## config.mk

```make
export PLATFORM = ihp-sg13g2
export DESIGN_NAME = operand_fetch_latch
export DESIGN_NICKNAME = d
export VERILOG_FILES = /design/src/rtl/operand_fetch_pkg.sv /design/src/rtl/operand_index_adder.sv /design/src/rtl/operand_fetch_latch.sv
export SDC_FILE = /design/constraint.sdc
export NUM_CORES = 1
export LEC_CHECK = 0
export ABC_AREA = 1
export BUFFER_PORTS_ARGS = -buffer_cell sg13g2_buf_2
export CAP_MARGIN = 40
export CORE_ASPECT_RATIO = 2
export CORE_UTILIZATION = 25
export CTS_CLUSTER_SIZE = 5
export DETAILED_ROUTE_END_ITERATION = 6
export SYNTH_ARGS = -nofsm -noshare
export SYNTH_HDL_FRONTEND = slang
export SYNTH_SLANG_ARGS = --single-unit
```

## constraint.sdc

```tcl
create_clock -name clk -period 1.6 [get_ports clk]
set_input_delay 0.24 -clock clk [delete_from_list [all_inputs] [get_ports clk]]
set_output_delay 0.24 -clock clk [all_outputs]
set_load 0.03 [all_outputs]
```

## src/rtl/operand_fetch_pkg.sv

```systemverilog
// Shared state encoding and operand-length bounds for the operand fetch latch.
package operand_fetch_pkg;

    typedef enum logic [1:0] {
        IDLE  = 2'd0,
        FETCH = 2'd1,
        VALID = 2'd2
    } fetch_state_t;

    localparam int MIN_OPERAND_BYTES = 1;
    localparam int MAX_OPERAND_BYTES = 4;

    function automatic bit len_is_legal(input int len, input int max_bytes);
        return (len >= MIN_OPERAND_BYTES) && (len <= max_bytes);
    endfunction

    function automatic bit max_bytes_is_legal(input int max_bytes);
        return (max_bytes >= MIN_OPERAND_BYTES) && (max_bytes <= MAX_OPERAND_BYTES);
    endfunction

endpackage

```

## src/rtl/operand_index_adder.sv

```systemverilog
// Indexed effective address: zero-page wrap for one-byte operands, full-width add
// with byte-0 carry detection for multi-byte operands.
module operand_index_adder
    import operand_fetch_pkg::*;
#(
    parameter int DATA_W    = 8,
    parameter int MAX_BYTES = 2,
    parameter int CNT_W     = $clog2(MAX_BYTES + 1)
) (
    input  logic [MAX_BYTES*DATA_W-1:0] operand,
    input  logic [CNT_W-1:0]            len_q,
    input  logic [DATA_W-1:0]           idx,
    input  logic                        idx_en,
    output logic [MAX_BYTES*DATA_W-1:0] ea,
    output logic                        page_cross
);

    localparam int OPW = MAX_BYTES * DATA_W;

    logic [DATA_W:0] low_sum;
    logic [OPW-1:0]  full_sum;
    logic [OPW-1:0]  page0_ea;

    assign low_sum = {1'b0, operand[DATA_W-1:0]} + {1'b0, idx};

    generate
        if (MAX_BYTES > 1) begin : g_multi
            assign full_sum = operand + {{(OPW-DATA_W){1'b0}}, idx};
            assign page0_ea = {{(OPW-DATA_W){1'b0}}, low_sum[DATA_W-1:0]};
        end else begin : g_single
            assign full_sum = low_sum[DATA_W-1:0];
            assign page0_ea = low_sum[DATA_W-1:0];
        end
    endgenerate

    // len_q of 0 only occurs in IDLE with a zeroed operand, so pass it through.
    always_comb begin
        ea         = operand;
        page_cross = 1'b0;
        if (idx_en) begin
            if (32'(len_q) == 32'd1) begin
                ea = page0_ea;
            end else if (32'(len_q) >= 32'd2) begin
                ea         = full_sum;
                page_cross = low_sum[DATA_W];
            end
        end
    end

endmodule

```

## src/rtl/operand_fetch_latch.sv

```systemverilog
// Byte-count operand assembler: captures len little-endian bytes from the data bus
// after a start, then holds the operand valid and feeds the indexed address adder.
module operand_fetch_latch
    import operand_fetch_pkg::*;
#(
    parameter int DATA_W    = 8,
    parameter int MAX_BYTES = 2,
    localparam int CNT_W    = $clog2(MAX_BYTES + 1)
) (
    input  logic                        clk,
    input  logic                        resb,
    input  logic                        start,
    input  logic [CNT_W-1:0]            len,
    input  logic                        load,
    input  logic [DATA_W-1:0]           db_in,
    input  logic                        clear,
    input  logic [DATA_W-1:0]           idx,
    input  logic                        idx_en,
    output logic                        busy,
    output logic                        valid,
    output logic                        done,
    output logic                        err,
    output logic [CNT_W-1:0]            byte_idx,
    output logic [MAX_BYTES*DATA_W-1:0] operand,
    output logic [DATA_W-1:0]           db_out,
    output logic [MAX_BYTES*DATA_W-1:0] ea,
    output logic                        page_cross
);

    generate
        if (!max_bytes_is_legal(MAX_BYTES)) begin : g_bad_max_bytes
            $error("operand_fetch_latch: MAX_BYTES out of range");
        end
    endgenerate

    fetch_state_t            state_reg;
    logic [CNT_W-1:0]        byte_idx_reg;
    logic [CNT_W-1:0]        len_q_reg;
    logic                    valid_reg;
    logic                    done_reg;
    logic                    err_reg;
    logic                    busy_reg;
    logic [DATA_W-1:0]       byte_reg [MAX_BYTES];

    logic start_legal;
    logic load_accept;
    logic bytes_zero;
    logic last_byte;

    // clear outranks start, and any start (legal or not) swallows a same-cycle load.
    always_comb begin
        start_legal = start && len_is_legal(32'(len), MAX_BYTES);
        load_accept = !clear && !start && load && (state_reg == FETCH);
        bytes_zero  = clear || start_legal;
        last_byte   = (byte_idx_reg == (len_q_reg - CNT_W'(1)));
    end

    genvar gi;
    generate
        for (gi = 0; gi < MAX_BYTES; gi++) begin : g_byte
            always_ff @(posedge clk or negedge resb) begin
                if (!resb) begin
                    byte_reg[gi] <= '0;
                end else if (bytes_zero) begin
                    byte_reg[gi] <= '0;
                end else if (load_accept && (byte_idx_reg == CNT_W'(gi))) begin
                    byte_reg[gi] <= db_in;
                end
            end
            assign operand[gi*DATA_W +: DATA_W] = byte_reg[gi];
        end
    endgenerate

    always_ff @(posedge clk or negedge resb) begin
        if (!resb) begin
            state_reg    <= IDLE;
            byte_idx_reg <= '0;
            len_q_reg    <= '0;
            valid_reg    <= 1'b0;
            done_reg     <= 1'b0;
            err_reg      <= 1'b0;
            busy_reg     <= 1'b0;
        end else begin
            done_reg <= 1'b0;
            err_reg  <= 1'b0;
            if (clear) begin
                state_reg    <= IDLE;
                byte_idx_reg <= '0;
                len_q_reg    <= '0;
                valid_reg    <= 1'b0;
                busy_reg     <= 1'b0;
            end else if (start) begin
                if (start_legal) begin
                    state_reg    <= FETCH;
                    byte_idx_reg <= '0;
                    len_q_reg    <= len;
                    valid_reg    <= 1'b0;
                    busy_reg     <= 1'b1;
                end else begin
                    err_reg <= 1'b1;
                end
            end else if (load_accept) begin
                byte_idx_reg <= byte_idx_reg + CNT_W'(1);
                if (last_byte) begin
                    state_reg <= VALID;
                    valid_reg <= 1'b1;
                    done_reg  <= 1'b1;
                    busy_reg  <= 1'b0;
                end
            end
        end
    end

    assign busy     = busy_reg;
    assign valid    = valid_reg;
    assign done     = done_reg;
    assign err      = err_reg;
    assign byte_idx = byte_idx_reg;
    assign db_out   = byte_reg[0];

    operand_index_adder #(
        .DATA_W    (DATA_W),
        .MAX_BYTES (MAX_BYTES),
        .CNT_W     (CNT_W)
    ) u_index_adder (
        .operand    (operand),
        .len_q      (len_q_reg),
        .idx        (idx),
        .idx_en     (idx_en),
        .ea         (ea),
        .page_cross (page_cross)
    );

endmodule

```

==> results.txt, run 1 <==
----------------------------------------------------
[Die]
  Tapcells ... 0
  Chip width ... 110 µm
  Die footprint ... 20200 µm²
  Rows ... 39
  Total I/O pin count ... 71
  Die height ... 184 µm
  Initial cell density of the core ... 25.5%
  Core area ... 11000 µm²

[Worst setup path]
  Arrival time reported for the critical path endpoint ... 1.62 ns
  Critical path, cell by cell ... nor2_2 > o21ai_1 > nand2_1 > nand2_2 > nand2_2 > nand2_2 > nand2_2 > nand2_2 > nand3_1 > nand3_1 > nand4_1 > nor3_2 > nand2_2 > nand2_2 > nor2b_2 > buf_8
  Cell mode on critical path ... nand2_2
  Critical path peak fanout ... 4
  Library cell contributing the largest single delay on the critical path ... dfrbpq_2
  Critical setup path kind ... reg -> out
  Critical Path Source Type ... flop
  Stage delay of the slowest cell on the critical path ... 0.20 ns
  Critical Path Sink Type ... output pin
  Kind of cell adding the most delay to the critical path ... simple AND/OR/NAND/NOR gates
  Number of buffer and inverter instances along the worst setup path ... 1
  Critical Path RT ... roughly 1.4 ns

[STA]
  Slew at the pin closest to its max-slew limit ... 0.226 ns
  Worst rel slew slack ... 91.0%
  Final count of hold timing violations ... 0
  Max Clock Skew ... 0.00131 ns
  Maximum clock rate ... ~540 MHz
  Number of max-fanout violations in the final report ... 0
  Setup TNS Final ... -2.13 ns
  Time the final worst path needs with I/O delays and setup ... 1.86 ns
  Least setup slack across all paths after layout ... -0.265 ns
  Final Slew Violations ... 0
  Setup Viol. Count Final ... 11
  Fin crit share ... 117%
  RSZ-0062 raised after global routing ... true

[Clock network]
  Number of CTS-inserted buffers ... 5
  Clk root buf ... buf_8
  Clock Latency Late Sink ... about 0.14 ns
  TritonCTS clock tree ... done
  Reg clk slew, reported paths ... 0.03 ns
  Depth of the CTS H-tree ... 2
  Clock sink count ... 24
  CTS Buffer Depth ... 2
  Number of buffers inserted by hold repair at cts ... 0

[Yosys]
  Share of the yosys chip area belonging to registers ... between 40 and 50%
  Count of unique library cells instantiated by Yosys ... 22
  Synthesized Nets ... 238
  Number of warnings issued by yosys ... 1
  Flop and latch count out of synthesis ... 24
  Share of the synthesized area in the top cell type ... 42.1%
  Post-Synthesis Cell Area ... about 2800 µm²
  Most area-hungry cell type in the Yosys netlist ... dfrbpq_1
  Post-Syn Instances ... 214
  Avg Inst Size Synth ... 13.0 µm²
  Most common cell in the netlist ... inv_1
  Ranking of synthesized cells by area ... dfrbpq_1 (42%), o21ai_1 (8.4%), nand3_1 (7.5%)
  Top flip-flop cell by instance count after synthesis ... dfrbpq_1
  Most instantiated cells after synthesis ... inv_1 (36), o21ai_1 (26), dfrbpq_1 (24), nand3_1 (23), nand2_1 (20)

[Power and ir drop]
  Peak supply drop ... ~2.4 mV
  Net switching fraction of the power ... 18.9%
  Logic gate share of total power ... between 10 and 15%
  Sequential fraction of design power ... 59.3%
  Cell Int Power ... 1.14 mW
  Part of the total power dissipated in the clock network ... about 28%
  Power density over the cells ... 335 nW/µm²
  Static leakage ... 446 nW
  Net switching power figure ... 0.267 mW

[Global route]
  All-layer global routing usage ... 5.39%
  Via count of the first global-routing pass ... 1698
  Largest net degree at the start of global routing ... 9
  Initial antenna violation count ... 0
  Total gr overflow ... 0
  Global-route wire length before repair ... 11600 µm

[Cells and area]
  Fraction of final layout cells with drive strength greater than 1 ... 32.6%
  Number of nets in the final layout ... 367
  Area added between synthesis and finish ... 50.9%
  Area of the multi-input gates ... 1430 µm²
  FF/Latch Area ... ~1200 µm²
  N_diodes ... 0
  Number of filler instances in the final layout ... 734
  Layout Cells excl Fill ... 344

[Route]
  Average wire length per cell after detail routing ... 22.3 µm
  Remaining DRCs ... 0
  Routed vias/inst ... roughly 5
  First DRT Iteration DRCs ... 118
  Number of nets still failing antenna checks after routing ... 0
  Vias ... 1700
  Routed wire length ... 7670 µm
  Initial DRT Pass Iterations ... 4

[Placed design]
  Routability congestion estimate from global placement ... roughly 0.52
  Post-Place Cells ... between 300 and 400
  Port-buffer cells ... 70
  Detailed placer's ending HPWL ... 6250 µm

[Job]
  Max-cap check violation count ... 0

[Run status]
  Violations in the final reports ... setup timing
  Run status ... finished with violations

[Hold path]
  Hold Path Class ... in -> reg

----------------------------------------------------
path summary, 6_finish.rpt:
kind	startpoint	endpoint	slack, ns	cells after the start
worst max-delay path	db_out[1]	ea[15]	-0.26	16
min in group asynchronous	resb	len_q_reg[0]	0.30	1
worst min register to register	state_reg[1]	state_reg[1]	0.32	2
worst max register to register	state_reg[0]	operand[12]	0.44	6
worst min-delay path	db_in[2]	db_out[2]	0.28	3
max in group asynchronous	resb	db_out[1]	1.01	2
repair_timing:
action / in CTS / in global routing
gates cloned: 0 / 0
gates resized for setup: 9 / 23
pin swaps: 4 / 6
endpoints found under the setup margin: 9 / 13
setup buffers: 31 / 5
metal layers:
metal	wire length (µm)	part of all wire, %	up-vias	GRT usage [%]
Metal1	-	-	961	-
Metal2	4950	64	711	16.4
Metal3	2580	34	28	6.41
Metal4	145	1.9	0	0.145
Metal5	0	0	-	0
tightest hold or removal path, delay by kind of cell:
family                 cells  cell delay [ns]
buffers and inverters      1             0.06
AOI/OAI and AO/OA          1             0.04
and+or+nand+nor            1             0.04
per-stage QoR:
step / utilization [%] / instance area [µm²] / power, mW / hold WS [ns] / worst slack (ns)
floorplan: - / 2840 / 0.936 / 0.312 / -0.169
global placement: 33.5 / 3670 / 1.01 / 0.303 / -0.290
detailed placement: 33.5 / 3670 / 1.02 / 0.317 / -0.310
CTS: 37.3 / 4100 / 1.42 / 0.271 / -0.266
global route: 38.4 / 4210 / 1.46 / 0.275 / -0.451
finish: 38.4 / 4210 / 1.41 / 0.276 / -0.265
power by group through the flow:
| stage | Combinational [mW] | Clock (mW) | Sequential (mW) |
|---|---|---|---|
| floorplan | 0.0842 | 0 | 0.852 |
| global placement | 0.168 | 0 | 0.844 |
| detailed placement | 0.171 | 0 | 0.845 |
| CTS | 0.174 | 0.408 | 0.837 |
| global route | 0.191 | 0.433 | 0.838 |
| finish | 0.172 | 0.403 | 0.837 |
area by class of cell:
cell class / count / share of cell area, %
multi-input cells: 144 / 33.9
repair buffers: 132 / 30.1
flip-flops and latches: 24 / 28.0
inverters: 36 / 4.69
clock buffers: 8 / 3.32
cell families (layout without fill, tap and decap cells):
logic type,count (synthesis),count (layout),share of synthesized area (%)
AND/OR/NAND/NOR,92,92,28.7
buffers and inverters,46,176,9.62
AO/OA/AOI/OAI,39,39,12.8
flip-flops,24,24,42.1
XOR/XNOR,13,13,6.76
placed cells by master, fill, tap and decap left out, types with 4 or more instances in the layout:
master / Yosys / layout
buf_2: 0 / 65
buf_1: 10 / 59
inv_1: 36 / 35
o21ai_1: 26 / 26
nand3_1: 23 / 23
dfrbpq_1: 24 / 21
nand2_1: 20 / 17
buf_8: 0 / 14
nor2_1: 18 / 13
nand2_2: 8 / 11
a21oi_1: 12 / 11
xor2_1: 7 / 7
nor2_2: 1 / 6
nor3_2: 1 / 6
xnor2_1: 6 / 6
nor3_1: 9 / 4
Power figures use the tool's default switching activity.
==> run 2: changes to the inputs <==
--- a/config.mk
+++ b/config.mk
@@ -10,8 +10,10 @@
 export CAP_MARGIN = 40
 export CORE_ASPECT_RATIO = 2
 export CORE_UTILIZATION = 25
+export CTS_BUF_LIST = sg13g2_buf_8
 export CTS_CLUSTER_SIZE = 5
 export DETAILED_ROUTE_END_ITERATION = 6
+export PLACE_DENSITY = 0.58
 export SYNTH_ARGS = -nofsm -noshare
 export SYNTH_HDL_FRONTEND = slang
 export SYNTH_SLANG_ARGS = --single-unit
==> run 2 against run 1 <==
Compared with the run above:
- count of clock-buffer cells in the layout down 3
- the flow still finishes with violations (setup timing)
- cell count fell by 1.2%
- setup slack worse by 0.12 ns
- first-iteration DRC count decreased by 26%
- critical path type unchanged
- register-to-register slack got worse by 0.06 ns
- die area is the same
==> results.txt, run 2 (synthesis gave the netlist of run 1 again) <==
----------------------------------------------------
[Run status]
  Run status ... finished with violations
  Violations in the final reports ... setup timing

[Worst setup path]
  Critical Path Source Type ... flop
  Termination of the worst setup path ... ea[1]
  Library cell contributing the largest single delay on the critical path ... dfrbpq_2
  Cell mode on critical path ... buf_1
  Critical setup path kind ... reg -> out
  Critical path peak fanout ... 2 (-2)
  Register-to-register setup slack ... 0.38 ns (-0.06 ns)
  Arrival time reported for the critical path endpoint ... 1.74 ns (+0.12 ns)
  Crit path from ... db_out[0]
  R2r worst-path depth ... 7 (+1)
  Source of the worst register-to-register timing path ... state_reg[1]
  Critical Path Sink Type ... output pin
  Kind of cell adding the most delay to the critical path ... buffers and inverters
  Crit path depth ... 19 (+3)
  Stage delay of the slowest cell on the critical path ... 0.19 ns (about the same)
  Critical register-to-register path endpoint ... operand[11]
  Number of buffer and inverter instances along the worst setup path ... 16 (+15)
  Critical Path RT ... 1.36 ns (about the same)
  Critical path, cell by cell ... nand2_2 > buf_1 > buf_1 > buf_1 > buf_1 > buf_1 > buf_1 > buf_1 > buf_1 > buf_1 > buf_1 > buf_1 > buf_1 > buf_1 > buf_1 > buf_1 > xor2_1 > a21oi_1 > buf_2

[Job]
  Max-cap check violation count ... 0 (unchanged)

[Cells and area]
  N_diodes ... 0 (unchanged)
  Top library cells by usage in the layout, fill and taps aside ... buf_2 (67), buf_1 (50), inv_1 (38)
  Final standard cell area without fillers ... 4160 µm² (-1.2%)
  FF/Latch Area ... 1180 µm² (unchanged)
  Area of the multi-input gates ... 1420 µm² (-0.51%)
  Number of nets in the final layout ... 363 (-1.1%)
  Number of filler instances in the final layout ... 732 (-0.27%)
  Area added between synthesis and finish ... 49.1%
  Layout Cells excl Fill ... 340 (-1.2%)
  Fraction of final layout cells with drive strength greater than 1 ... 32.9% (+0.38 points)
  Most frequent standard cell in the layout excluding fill and tap cells ... buf_2

[STA]
  Slew at the pin closest to its max-slew limit ... 0.284 ns (+0.0582 ns)
  Number of max-fanout violations in the final report ... 0 (unchanged)
  Fin crit share ... 124% (+7.3 points)
  RSZ-0062 raised after global routing ... true
  Final count of hold timing violations ... 0 (unchanged)
  Max Clock Skew ... 0.00299 ns (+0.00169 ns)
  Least setup slack across all paths after layout ... -0.382 ns (-0.117 ns)
  Setup TNS Final ... -2.20 ns (-0.0745 ns)
  Setup Viol. Count Final ... 10 (-1)
  Worst rel slew slack ... 88.7% (-2.3 points)
  Final Slew Violations ... 0 (unchanged)
  Time the final worst path needs with I/O delays and setup ... 1.98 ns (+0.117 ns)
  Maximum clock rate ... 505 MHz (-5.9%)

[Power and ir drop]
  Peak supply drop ... 2.42 mV (-0.98%)
  Power density over the cells ... 337 nW/µm² (+0.57%)
  Static leakage ... 447 nW (+0.40%)

[Route]
  Vias ... 1730 (+1.8%)
  Remaining DRCs ... 0 (unchanged)
  First DRT Iteration DRCs ... 87 (-26%)
  Routed wire length ... 7760 µm (+1.1%)
  Average wire length per cell after detail routing ... 22.8 µm (+2.3%)
  Number of nets still failing antenna checks after routing ... 0 (unchanged)
  Initial DRT Pass Iterations ... 4 (unchanged)
  Routed vias/inst ... 5.09 (+3.0%)

[Clock network]
  Reg clk slew, reported paths ... 0.03 ns (about the same)
  Clock Latency Late Sink ... 0.15 ns (about the same)
  Clk root buf ... buf_8
  TritonCTS clock tree ... done
  Number of buffers inserted by hold repair at cts ... 0 (unchanged)
  Depth of the CTS H-tree ... 2 (unchanged)
  CTS Buffer Depth ... 2 (unchanged)
  Number of CTS-inserted buffers ... 5 (unchanged)
  Clock sink count ... 24 (unchanged)

[Global route]
  Largest net degree at the start of global routing ... 9 (unchanged)
  Total gr overflow ... 0 (unchanged)
  Via count of the first global-routing pass ... 1628 (-4.1%)
  Global-route wire length before repair ... 11100 µm (-4.5%)
  Initial antenna violation count ... 0 (unchanged)
  All-layer global routing usage ... 5.18% (-0.21 points)

[Placed design]
  Routability congestion estimate from global placement ... 0.500 (-3.1%)
  Post-Place Cells ... 308 (-0.96%)
  Detailed placer's ending HPWL ... 6260 µm (about the same)
  Post-place setup slack ... -0.304 ns (+0.00598 ns)
  Port-buffer cells ... 70 (unchanged)
  Instance area at placement ... 3670 µm² (-0.15%)

[Die]
  Core area ... 11000 µm² (unchanged)
  Rows ... 39 (unchanged)
  Total I/O pin count ... 71 (unchanged)
  Tapcells ... 0 (unchanged)
  Die footprint ... 20200 µm² (unchanged)
  Chip width ... 110 µm (unchanged)
  Initial cell density of the core ... 25.5% (unchanged)
  Die height ... 184 µm (unchanged)

[Hold path]
  Hold Path Class ... in -> reg

----------------------------------------------------
[run 2: changes by cell type in the layout (fill, tap and decap cells not counted), sizes merged]
cell / delta
buf: -7
inv: +3
[run 2: worst min-delay path, stage by stage]
cell and delay [ns]:
buf_2 0.06, nand3_1 0.04, o21ai_1 0.04
[run 2: per-layer routing]
layer,wire length (µm),vias to the layer above,track usage (%)
Metal3,2460,48,5.33
Metal1,-,952,-
Metal4,370,0,0
Metal2,4920,730,17.1
Metal5,0,-,0
[run 2: metrics by stage]
stage / power, mW / util (%) / hold slack [ns]
after floorplan: 0.936 / - / 0.312
after CTS: 1.41 / 35.2 / 0.265
after global routing: 1.46 / 37.9 / 0.269
final: 1.40 / 37.9 / 0.272
after detailed placement: 1.02 / 33.4 / 0.306
after global placement: 1.02 / 33.4 / 0.298
[run 2: final cells by class]
cell class	count	area share [%]
multi-input combinational	144	34.1
timing repair buffer	128	29.6
clock inverter	3	0.392
inverter	36	4.75
sequential	24	28.4
clock buffer	5	2.83
[run 2: what timing repair did]
item                                    in CTS  in global routing
setup buffers                                3                 23
resized for setup                            6                 21
pin swaps                                    4                 11
endpoints found under the setup margin       9                 10
gates cloned                                 0                  0
[run 2: worst min-delay path by stage]
| stage | endpoint | startpoint | slack (ns) | cells past startpoint |
|---|---|---|---|---|
| final | db_out[3] | db_in[3] | 0.27 | 3 |
| after global routing | db_out[3] | db_in[3] | 0.27 | 3 |
| after CTS | db_out[6] | db_in[6] | 0.26 | 3 |
| after detailed placement | state_reg[1] | state_reg[1] | 0.31 | 2 |
| after global placement | state_reg[1] | state_reg[1] | 0.30 | 2 |
| after floorplan | len_q_reg[0] | len_q_reg[0] | 0.31 | 2 |
[run 2: power by group]
| part | switching [mW] | internal (mW) |
|---|---|---|
| Combinational | 0.109 | 0.0654 |
| Sequential | 0.00782 | 0.829 |
| Clock | 0.156 | 0.236 |
